[config.mk]
export PLATFORM = asap7
export DESIGN_NAME = popcount_seq
export DESIGN_NICKNAME = d
export VERILOG_FILES = /design/src/rtl/popcount_seq.sv
export SDC_FILE = /design/constraint.sdc
export NUM_CORES = 1
export LEC_CHECK = 0
export BUFFER_PORTS_ARGS = -buffer_cell BUFx4_ASAP7_75t_R
export CAP_MARGIN = 25
export CORE_MARGIN = 1
export CORE_UTILIZATION = 30
export CORNER = TC
export DETAILED_ROUTE_END_ITERATION = 8
export HOLD_SLACK_MARGIN = 2.0
export SLEW_MARGIN = 20
export SYNTH_ARGS = -nofsm -noshare
export SYNTH_HDL_FRONTEND = slang
export SYNTH_SLANG_ARGS = --single-unit
[constraint.sdc]
# times in ps, capacitances in fF
create_clock -name clk -period 1100 [get_ports clk]
set_input_delay 220 -clock clk [delete_from_list [all_inputs] [get_ports clk]]
set_output_delay 220 -clock clk [all_outputs]
set_load 5 [all_outputs]
[src/rtl/popcount_seq.sv]
// Multi-cycle population count and bit-set classifier: scans one WIDTH-bit word CHUNK bits per clock.
// Optional FIRST_IDX_EN adds first_idx, the index of the lowest set bit of the captured word.
module popcount_seq #(
  parameter int WIDTH = 32,
  parameter int CHUNK = 8,
  localparam int N  = WIDTH / CHUNK,
  localparam int CW = $clog2(WIDTH + 1),
  localparam int IW = $clog2(WIDTH)
) (
  input  logic             clk,
  input  logic             reset,
  input  logic             start,
  input  logic [WIDTH-1:0] data,
  input  logic [CW-1:0]    k,
  output logic             busy,
  output logic             done,
  output logic [CW-1:0]    count,
  output logic             onehot,
  output logic             zero,
  output logic             match,
  output logic [1:0]       dbg_state
`ifdef FIRST_IDX_EN
  ,output logic [IW-1:0]   first_idx
`endif
);

  localparam int IXW = (N > 1) ? $clog2(N) : 1;

  localparam logic [1:0] S_IDLE = 2'd0;
  localparam logic [1:0] S_RUN  = 2'd1;
  localparam logic [1:0] S_DONE = 2'd2;

  generate
    if (WIDTH < 2 || (WIDTH % CHUNK) != 0) begin : g_bad_params
      $error("popcount_seq: WIDTH must be >= 2 and a multiple of CHUNK");
    end
  endgenerate

  // Handshake: start is only looked at in IDLE; busy covers RUN and DONE, and
  // done is a one-cycle pulse marking the result registers as newly valid.
  logic [1:0]       state;
  logic [WIDTH-1:0] shadow;
  logic [CW-1:0]    ktgt;
  logic [CW-1:0]    acc;
  logic [IXW-1:0]   idx;
  logic [CHUNK-1:0] chunk;
  logic [CW-1:0]    chunk_pop;
  logic [CW-1:0]    sum;
  logic             last;

  always_comb begin
    chunk     = shadow[idx*CHUNK +: CHUNK];
    chunk_pop = '0;
    for (int i = 0; i < CHUNK; i++) begin
      chunk_pop = chunk_pop + CW'(chunk[i]);
    end
    sum  = acc + chunk_pop;
    last = (idx == IXW'(N - 1));
  end

`ifdef FIRST_IDX_EN
  logic          found;
  logic [IW-1:0] fi_acc;
  logic [IW-1:0] low_pos;
  logic [IW-1:0] fi_cand;
  logic [IW-1:0] fi_next;

  // Lowest set bit of the current chunk, offset to its position in the word.
  always_comb begin
    low_pos = '0;
    for (int i = CHUNK - 1; i >= 0; i--) begin
      if (chunk[i]) low_pos = IW'(i);
    end
    fi_cand = IW'(int'(idx) * CHUNK) + low_pos;
    fi_next = found ? fi_acc : ((|chunk) ? fi_cand : '0);
  end
`endif

  always_ff @(posedge clk or posedge reset) begin
    if (reset) begin
      state  <= S_IDLE;
      shadow <= '0;
      ktgt   <= '0;
      acc    <= '0;
      idx    <= '0;
      count  <= '0;
      onehot <= 1'b0;
      zero   <= 1'b0;
      match  <= 1'b0;
`ifdef FIRST_IDX_EN
      found     <= 1'b0;
      fi_acc    <= '0;
      first_idx <= '0;
`endif
    end else begin
      case (state)
        S_IDLE: begin
          if (start) begin
            shadow <= data;
            ktgt   <= k;
            acc    <= '0;
            idx    <= '0;
`ifdef FIRST_IDX_EN
            found  <= 1'b0;
            fi_acc <= '0;
`endif
            state  <= S_RUN;
          end
        end
        S_RUN: begin
          acc <= sum;
          idx <= idx + 1'b1;
`ifdef FIRST_IDX_EN
          if (!found && (|chunk)) begin
            found  <= 1'b1;
            fi_acc <= fi_cand;
          end
`endif
          // The final chunk's sum goes straight to the result registers.
          if (last) begin
            count  <= sum;
            onehot <= (sum == CW'(1));
            zero   <= (sum == '0);
            match  <= (sum == ktgt);
`ifdef FIRST_IDX_EN
            first_idx <= fi_next;
`endif
            state  <= S_DONE;
          end
        end
        S_DONE:  state <= S_IDLE;
        default: state <= S_IDLE;
      endcase
    end
  end

  assign busy      = (state != S_IDLE);
  assign done      = (state == S_DONE);
  assign dbg_state = state;

endmodule
-- Word-level counts from Yosys, hierarchy flattened
Cells that the tools add are included.
- add/sub/neg operators: 9
- eq/ne operators: 7
- shift-type cells: 1
- muxes and demuxes: 7
- reductions and logical operators: 8
- operators by type and width (kind ; count):
    32-bit by 6-bit variable part select with 8-bit output ; 1
    6-bit by 1-bit adder with 6-bit output ; 2
    6-bit one-hot mux with 2 select lines ; 1
    2-bit one-hot mux with 2 select lines ; 2
    2-bit AND reduction ; 4
    5-bit by 1-bit adder with 6-bit output ; 1
    6-bit adder ; 1
    6-bit by 1-bit equality test with 1-bit output (second input constant) ; 1
    6-bit equality test ; 1
    6-bit zero test ; 1
    2-bit two-way mux ; 3
    6-bit two-way mux ; 1
    4-bit by 1-bit adder with 5-bit output ; 1
    3-bit by 1-bit adder with 4-bit output ; 1
    2-bit equality test (second input constant) ; 2
    2-bit != test (second input constant) ; 2
    2-bit nonzero test ; 2
    2-bit by 1-bit adder with 3-bit output ; 1
    1-bit by 1-bit adder with 2-bit output ; 1
    2-bit by 1-bit adder with 2-bit output (second input constant) ; 1
    2-bit by 1-bit equality test with 1-bit output (second input constant) ; 1
    2-bit zero test ; 1
- register bits: 57
- input port bits: 41
- output and inout port bits: 13
- word-level logic and storage cells: 41

-- Longest topological paths before layout
Gate-level depths: netlist (run 1).
- depth in word-level cells: 10
- depth in mapped cells: 22

-- Worst setup path after synthesis (run 1)
No wires, ideal clock.
- kind: reg-to-reg
- from: register idx[1]
- to: register match
- library setup time: 19.0 ps
- arrival: 772.9 ps
- setup slack: 308.1 ps
- stages on the path, launching flop included: 22
- buffers on the path: 2
- clock period less this slack: 791.9 ps
- cells stage by stage: DFFASRHQNx1 BUFx6f INVx1 BUFx2 AO21x1 OR2x2 OA21x2 FAx1 FAx1 INVx1 FAx1 INVx1 FAx1 MAJx2 OR4x1 AND3x1 OAI21x1 FAx1 XOR2x2 OR5x1 NOR2x1 AO22x2
- cells in the longest elaborated chain, start to end: 10
- RTL lines (what ; line ; RTL):
    from (decl) ; 45 ; logic [IXW-1:0] idx;
    from (signal assigned) ; 112 ; idx <= idx + 1'b1;
    32-bit by 6-bit variable part select with 8-bit output ; 52 ; chunk = shadow[idx*CHUNK +: CHUNK];
    1-bit by 1-bit adder with 2-bit output ; 55 ; chunk_pop = chunk_pop + CW'(chunk[i]);
    2-bit by 1-bit adder with 3-bit output ; 55 ;
    3-bit by 1-bit adder with 4-bit output ; 55 ;
    4-bit by 1-bit adder with 5-bit output ; 55 ;
    5-bit by 1-bit adder with 6-bit output ; 55 ;
    6-bit by 1-bit adder with 6-bit output (2 in series) ; 55 ;
    6-bit adder ; 57 ; sum = acc + chunk_pop;
    6-bit equality test ; 124 ; match <= (sum == ktgt);
    to (signal assigned) ; 124 ;
    to (decl) ; 20 ; output logic match,
Several ways; a longest one is shown, not always the timed one.
A chain may end at the register's enable or synchronous reset.

-- Worst setup path after layout (run 1)
Ends and elaborated chain as after synthesis.

==> impl_metrics.env, run 1 <==
export IMPL_cp_end_kind="register"
export IMPL_wire_per_inst_um=1.67
export IMPL_wl_m2_um=355
export IMPL_htreeDepth=3
export IMPL_wl_m4_um=51
export IMPL_diodes=0
export IMPL_crit_type="reg -> reg"
export IMPL_synthCells=300
export IMPL_yosys_warnings=1
export IMPL_cts_resized=0
export IMPL_r2r_end="match"
export IMPL_cts_tree="built"
export IMPL_port_buffer_count=53
export IMPL_rows=45
export IMPL_rr_worst_depth=20
export IMPL_wl_um=838
export IMPL_cts_made_buffers=9
export IMPL_io_pins=54
export IMPL_async_flop_share=1.00
export IMPL_final_nets=456
export IMPL_via_count=2924
export IMPL_start_util=0.304
export IMPL_drc_errors=0
export IMPL_max_freq_mhz=1050
export IMPL_drv_cap=0
export IMPL_cp_arrival_ps=1000
export IMPL_synth_top_cell_area_share=0.480
export IMPL_r2r_start="idx[1]"
export IMPL_crit_required_ps=1143
export IMPL_synth_area_leaders="DFFASRHQNx1 48%, OA21x2 11%, NAND2x1 9.1%"
export IMPL_drt_pass1_iterations=4
export IMPL_fin_crit_ps=956
export IMPL_hp_start="count[0]"
export IMPL_die_h_um=14.3
export IMPL_clock_path_buffers=2
export IMPL_core_area_sq_um=148
export IMPL_relSlewSlack=0.519
export IMPL_clk_latency_ps=61
export IMPL_grt_pass1_vias=2908
export IMPL_syn_mean_instance_area_sq_um=0.150
export IMPL_whs_path_depth=1
export IMPL_grt_pass1_wl_mm=1.43
export IMPL_gp_congestion=0.593
export IMPL_drv_slew=0
export IMPL_ff2ff_setup_slack_ps=144
export IMPL_drive_gt1_frac=0.405
export IMPL_cp_max_fo=26
export IMPL_tns_ps=0
export IMPL_wl_m3_um=389
export IMPL_synth_seq_cells=57
export IMPL_tightest_slew_ps=154
export IMPL_cts_setup_buffers=0
export IMPL_syn_area_sq_um=45.1
export IMPL_ant_nets=0
export IMPL_clk_pin_slew_ps=20
export IMPL_finalSetupViolations=0
export IMPL_fin_crit_sh=0.870
export IMPL_holdBufCountCts=0
export IMPL_min_path_type="reg -> reg"
export IMPL_clock_sink_count=57
export IMPL_synth_distinct_cells=31
export IMPL_die_w_um=14.3
export IMPL_setup_ws_ps=144
export IMPL_yosys_area_top_type="DFFASRHQNx1"
export IMPL_synthFlopType="DFFASRHQNx1"
export IMPL_clock_skew_ps=4.05
export IMPL_hold_violations=0
export IMPL_hpwl_um=631
export IMPL_ys_seq_area_frac=0.480
export IMPL_place_ws_ps=149
export IMPL_clockRootBuffer="BUFx4"
export IMPL_drt_initial_drc_count=51
export IMPL_grt_ovfl_total=0
export IMPL_area_growth_pct=27.1
export IMPL_avgViaCountPerCell=5.82
export IMPL_rsz0062_at_grt="false"
export IMPL_grt_max_degree=58
export IMPL_hold_end="count[0]"
export IMPL_status="completed"
export IMPL_dieArea_sq_um=203
export IMPL_grt_usage=0.0541
export IMPL_start_kind="register"
[registers in the layout (all words and copies together), names as in the netlist]
name / cells
acc: 6
count: 6
dbg_state: 2
idx: 2
ktgt: 6
match: 1
onehot: 1
shadow: 32
zero: 1
[synthesized netlist by cell type (all sizes together), types with 2 or more instances]
cell,count
INV,32
AO32,2
OR3,4
OAI22,6
FA,6
OAI21,9
XNOR2,7
AND3,6
MAJ,3
OR2,12
OR5,3
NOR2,4
OA21,47
AND2,7
XOR2,5
OA211,6
NAND2,48
BUF,17
DFFASRHQN,57
AO21,14
[metal layers]
layer / global-route usage / up-vias / share of wire
M3: 0.0973 / 125 / 0.46
M2: 0.126 / 1627 / 0.42
M1: - / 1130 / -
M7: 0 / - / 0
M6: 0 / 0 / 0
M5: 0.0251 / 0 / 0.049
M4: 0.0193 / 42 / 0.061
[logic make-up (layout without fill, tap and decap cells)]
kind of cell | Yosys count | count (layout) | share of synthesized area
adder cells (fa/ha/maj) | 9 | 9 | 0.0359
AND/OR/NAND/NOR | 85 | 85 | 0.169
AO/OA/AOI/OAI | 87 | 87 | 0.206
other | 1 | 57 | 0.000971
flip-flops | 57 | 57 | 0.480
buffers and inverters | 49 | 105 | 0.0660
XOR/XNOR | 12 | 12 | 0.0427
[layout by cell type (no fill, tap or decap), types with 3 or more instances in the layout]
cell type    instances
BUFx4               62
AO21x1              14
AND3x1               6
OAI22x1              6
OR5x1                3
OR3x1                4
DFFASRHQNx1         57
OA211x2              6
INVx1               28
XNOR2x2              7
MAJx2                3
FAx1                 6
XOR2x2               5
TIEHIx1             57
OR2x2               12
OA21x2              47
AND2x2               7
NOR2x1               4
NAND2x1             47
OAI21x1              9
INVx2                3
BUFx16f              4
[worst max-delay path by stage]
stage	start	end	slack (ps)	cells past startpoint
3_3_place_gp	idx[1]	match	188	20
2_1_floorplan	idx[1]	match	308	21
6_report	idx[1]	match	144	20
5_1_grt	idx[1]	match	115	20
3_5_place_dp	idx[1]	match	149	20
4_1_cts	idx[1]	match	150	20
[worst max-delay path, stage by stage, from the launching register on]
cell and delay (ps):
DFFASRHQNx1 55, BUFx3 41, INVx1 60, AO21x1 38, OR2x2 23, OA21x2 20
FAx1 67, FAx1 108, INVx1 24, FAx1 76, INVx1 21, FAx1 64
MAJx2 42, OR4x1 17, AND3x1 28, OAI21x1 15, FAx1 108, XOR2x2 47
OR5x1 47, NOR2x1 12, AO22x2 22
[stage by stage]
step                      hold WS [ps]   util  area [sq um]  std cells
after CTS                         58.1  0.382          56.6        500
after global placement            57.9  0.366          54.2        484
after detailed placement          57.9  0.370          54.9        486
after floorplan                   55.8      -          47.5        356
after global routing              59.9  0.386          57.3        502
final                             57.8  0.386          57.3        502
[layout make-up]
class,count,area (sq um)
fillers,752,91.0
clock buffers,13,1.68
well taps,90,2.62
multi-input cells,193,20.4
repair buffers,59,6.87
inverters,32,1.47
tie cells,57,2.49
clock inverters,1,0.0875
flip-flops and latches,57,21.6
Power of run 1 is not shown: default switching activity piles up to over one toggle a cycle in this logic, so the estimate is an artifact.
==> run 2: changes to the inputs <==
CELL_PAD_IN_SITES_DETAIL_PLACEMENT = 0   (was not set)
CELL_PAD_IN_SITES_GLOBAL_PLACEMENT = 1   (was not set)
PLACE_DENSITY_LB_ADDON = 0.1   (was not set)
==> run 2 against run 1 <==
  * Clock skew is essentially flat
  * Flip-flop and latch count is the same
  * Hold slack gained 0.096 ps
  * Final area shrank 0.84%
  * First-iteration DRC count grew 65%
  * Via count shrank 0.14%
  * Critical path depth is the same
==> impl_metrics.env, run 2 (synthesis results as in run 1) <==
export IMPL_max_freq_mhz=1090
export IMPL_area_growth_pct=26.0
export IMPL_largest_reg_flops=32
export IMPL_whs_path_depth=1
export IMPL_clockRootBuffer="BUFx4"
export IMPL_rr_worst_depth=20
export IMPL_diodes=0
export IMPL_use_m2=0.121
export IMPL_hpwl_um=675
export IMPL_cp_max_fo=25
export IMPL_rows=45
export IMPL_gp_congestion=0.529
export IMPL_final_nets=454
export IMPL_htreeDepth=3
export IMPL_drv_cap=0
export IMPL_cts_resized=0
export IMPL_worst_path_most_repeated_cell="FAx1"
export IMPL_grt_usage=0.0573
export IMPL_drc_errors=0
export IMPL_layout_common_cells="62 x BUFx4, 57 x DFFASRHQNx1, 57 x TIEHIx1"
export IMPL_cp_num_buf_inv=3
export IMPL_cp_end_kind="register"
export IMPL_finalSetupViolations=0
export IMPL_cts_tree="built"
export IMPL_wl_um=898
export IMPL_path_cells="BUFx3 -> AND2x2 -> AO21x1 -> OR2x2 -> OA21x2 -> FAx1 -> FAx1 -> INVx1 -> FAx1 -> INVx1 -> FAx1 -> MAJx2 -> OR4x1 -> AND3x1 -> OAI21x1 -> FAx1 -> XOR2x2 -> OR5x1 -> NOR2x1 -> AO22x2"
export IMPL_start_util=0.304
export IMPL_io_pins=54
export IMPL_clk_latency_ps=63
export IMPL_via_count=2920
export IMPL_fin_crit_ps=914
export IMPL_crit_required_ps=1145
export IMPL_grt_m4_usage=0.0214
export IMPL_holdBufCountCts=0
export IMPL_regMostFlops="shadow"
export IMPL_grt_pass1_wl_mm=1.45
export IMPL_start_kind="register"
export IMPL_drt_initial_drc_count=84
export IMPL_clock_skew_ps=4.04
export IMPL_die_w_um=14.3
export IMPL_grt_use_m3=0.109
export IMPL_clock_path_buffers=2
export IMPL_critPathTopFamily="adder cells"
export IMPL_tightest_slew_ps=152
export IMPL_grt_ovfl_total=0
export IMPL_clock_sink_count=57
export IMPL_ant_nets=0
export IMPL_cts_setup_buffers=0
export IMPL_hold_violations=0
export IMPL_drv_slew=0
export IMPL_grt_pass1_vias=2888
export IMPL_dieArea_sq_um=203
export IMPL_rsz0062_at_grt="false"
export IMPL_cts_made_buffers=9
export IMPL_drive_gt1_frac=0.405
export IMPL_cp_arrival_ps=959
export IMPL_cp_depth=20
export IMPL_busiest_layer="M2"
export IMPL_mostFrequentLayoutCell="BUFx4"
export IMPL_tns_ps=0
export IMPL_wire_per_inst_um=1.79
export IMPL_die_h_um=14.3
export IMPL_holdWs_ps=57.8
export IMPL_drt_pass1_iterations=4
export IMPL_fin_crit_sh=0.831
export IMPL_port_buffer_count=53
export IMPL_grt_max_degree=51
export IMPL_clk_pin_slew_ps=21
export IMPL_core_area_sq_um=148
export IMPL_critPathMaxStageDelay_ps=109
export IMPL_relSlewSlack=0.526
export IMPL_avgViaCountPerCell=5.82
export IMPL_status="completed"
export IMPL_min_path_type="reg -> reg"
export IMPL_crit_type="reg -> reg"
export IMPL_slowest_stage="FAx1"
[run 2: cell types whose count changed in the layout (fill, tap and decap cells not counted), sizes merged]
cell	previous run	this run
BUF	72	71
INV	33	34
[run 2: layout make-up]
type,count,area [sq um]
fillers,771,91.5
flip-flops and latches,57,21.6
multi-input cells,193,20.4
repair buffers,57,6.17
well taps,90,2.62
tie cells,57,2.49
clock buffers,14,1.81
inverters,32,1.47
clock inverters,2,0.175
[run 2: through the flow]
step / area [sq um] / worst slack, ps / util / instances
after floorplan: 47.5 / 308 / - / 356
after global placement: 54.2 / 212 / 0.366 / 484
after CTS: 56.8 / 180 / 0.383 / 502
after detailed placement: 54.8 / 183 / 0.370 / 486
final: 56.8 / 186 / 0.383 / 502
after global routing: 56.8 / 140 / 0.383 / 502
[run 2: worst paths after layout]
check                      startpoint         end  slack [ps]
setup / recovery               idx[1]       match         186
hold / removal               count[0]    count[0]          58
setup reg to reg               idx[1]       match         186
hold reg to reg              count[0]    count[0]          58
max in group asynchronous       reset    count[3]         854
min in group asynchronous       reset  shadow[27]         178
[run 2: per-layer routing]
metal / part of all wire / wire, um / up-vias
M5: 0.050 / 45 / 0
M3: 0.49 / 442 / 77
M4: 0.048 / 43 / 43
M1: - / - / 1127
M2: 0.41 / 366 / 1673
M6: 0 / 0 / 0
M7: 0 / 0 / -
Power of run 2 is left out for the same reason.
==> run 3: changes to the inputs <==
clock period = 730 ps   (was 1100 ps; I/O delays follow)
==> run 3 against run 2 <==
  * Register-to-register slack got worse by 180 ps
  * Critical endpoint unchanged
  * Utilization rose by 1.9 points
  * Clock skew fell by 0.27 ps
  * Setup slack got worse by 180 ps
  * Critical path type unchanged
  * Wire length fell by 0.33%
==> impl_metrics.env, run 3 (synthesis results as in run 1) <==
export IMPL_status="completed"
export IMPL_cp_max_fo=7
export IMPL_rsz0062_at_grt="true"
export IMPL_rr_worst_depth=21
export IMPL_clockRootBuffer="BUFx4"
export IMPL_whs_path_depth=1
export IMPL_relSlewSlack=0.629
export IMPL_via_count=3062
export IMPL_port_buffer_count=53
export IMPL_core_area_sq_um=148
export IMPL_wl_um=895
export IMPL_drt_pass1_iterations=3
export IMPL_crit_type="reg -> reg"
export IMPL_min_path_type="reg -> reg"
export IMPL_ant_nets=0
export IMPL_holdBufCountCts=0
export IMPL_hpwl_um=685
export IMPL_clk_latency_ps=62
export IMPL_layout_common_cells="62 x BUFx4, 57 x DFFASRHQNx1, 57 x TIEHIx1"
export IMPL_cts_made_buffers=9
export IMPL_tightest_slew_ps=119
export IMPL_drc_errors=0
export IMPL_largest_reg_flops=32
export IMPL_place_inst=509
export IMPL_finalSetupViolations=0
export IMPL_tns_ps=0
export IMPL_io_pins=54
export IMPL_grt_pass1_wl_mm=1.46
export IMPL_layout_cells_non_filler=533
export IMPL_die_h_um=14.3
export IMPL_dieArea_sq_um=203
export IMPL_cp_arrival_ps=772
export IMPL_cts_tree="built"
export IMPL_drv_cap=0
export IMPL_die_w_um=14.3
export IMPL_regMostFlops="shadow"
export IMPL_final_util=0.402
export IMPL_grt_ovfl_total=0
export IMPL_diodes=0
export IMPL_max_freq_mhz=1380
export IMPL_hold_violations=0
export IMPL_cp_end_kind="register"
export IMPL_wire_per_inst_um=1.68
export IMPL_wl_m3_um=413
export IMPL_start_util=0.304
export IMPL_start_kind="register"
export IMPL_fin_crit_ps=727
export IMPL_drive_gt1_frac=0.451
export IMPL_rows=45
export IMPL_startpoint="idx[1]"
export IMPL_drt_initial_drc_count=54
export IMPL_clk_pin_slew_ps=20
export IMPL_crit_required_ps=775
export IMPL_wl_m2_um=391
export IMPL_final_nets=485
export IMPL_htreeDepth=3
export IMPL_gp_congestion=0.533
export IMPL_fin_crit_sh=0.996
export IMPL_grt_pass1_vias=2916
export IMPL_clock_skew_ps=3.78
export IMPL_mostFrequentLayoutCell="BUFx4"
export IMPL_clock_path_buffers=2
export IMPL_hp_start="count[0]"
export IMPL_grt_usage=0.0577
export IMPL_r2r_start="idx[1]"
export IMPL_clock_sink_count=57
export IMPL_area_growth_pct=32.4
export IMPL_wl_m4_um=45
export IMPL_drv_slew=0
export IMPL_grt_max_degree=53
export IMPL_avgViaCountPerCell=5.74
==> run 3: cell types whose count changed in the layout (fill, tap and decap cells not counted) <==
| cell | previous run | this run |
|---|---|---|
| BUFx10 | 4 | 1 |
| BUFx8 | 0 | 3 |
| BUFx16f | 1 | 2 |
| INVx1 | 28 | 27 |
| NOR2x1 | 4 | 3 |
| BUFx12f | 1 | 0 |
| BUFx6f | 0 | 2 |
| BUFx2 | 1 | 2 |
| BUFx3 | 2 | 31 |
| NOR2x2 | 0 | 1 |
==> run 3: routing by layer <==
layer  vias up  GRT usage  part of all wire
M1        1190          -                 -
M5           0     0.0305             0.049
M3         108      0.103              0.46
M4          46     0.0222             0.050
M7           -          0                 0
M6           0          0                 0
M2        1718      0.129              0.44
==> run 3: metrics by stage <==
step                      setup slack [ps]  hold WS [ps]  instance area (sq um)
after floorplan                      -49.7          55.8                   47.8
after global placement               -48.5          58.2                   56.4
after detailed placement             -64.3          58.8                   57.0
after CTS                             2.17          58.5                   59.4
after global routing                 -32.2          61.7                   59.7
final                                 2.92          58.9                   59.7
==> run 3: critical path, cell delays in order, from the launching register on <==
cell         delay, ps
DFFASRHQNx1         73
BUFx6f              29
INVx5               10
AO21x1              18
OR2x2               18
OA21x2              24
FAx1                58
FAx1                49
INVx1               19
FAx1                67
INVx1               18
FAx1                31
BUFx3               33
OR5x1               46
AND3x1              20
OAI21x1             11
FAx1                31
XOR2x2              42
XNOR2x2             35
OR5x1               43
NOR2x1              13
AO22x2              21
==> run 3: final timing paths <==
| check | to | slack [ps] |
|---|---|---|
| min | count[0] | 59 |
| max | match | 3 |
| max in group asynchronous | shadow[24] | 565 |
| min reg2reg | count[0] | 59 |
| min in group asynchronous | shadow[31] | 99 |
| max reg2reg | match | 3 |
==> run 3: area by class of cell <==
type / instances / area, sq um
multi-input cells: 193 / 20.5
well taps: 90 / 2.62
clock inverters: 1 / 0.0729
tie cells: 57 / 2.49
fillers: 776 / 88.6
flip-flops and latches: 57 / 21.6
repair buffers: 88 / 9.05
inverters: 32 / 1.53
clock buffers: 15 / 1.79
==> run 3: repair_timing <==
| item | 4_1_cts | 5_1_grt |
|---|---|---|
| resized for setup | 2 | 1 |
| setup endpoints to repair | 8 | 4 |
| pin swaps | 8 | 2 |
| setup buffers | 6 | 2 |
Power of run 3 is left out for the same reason.
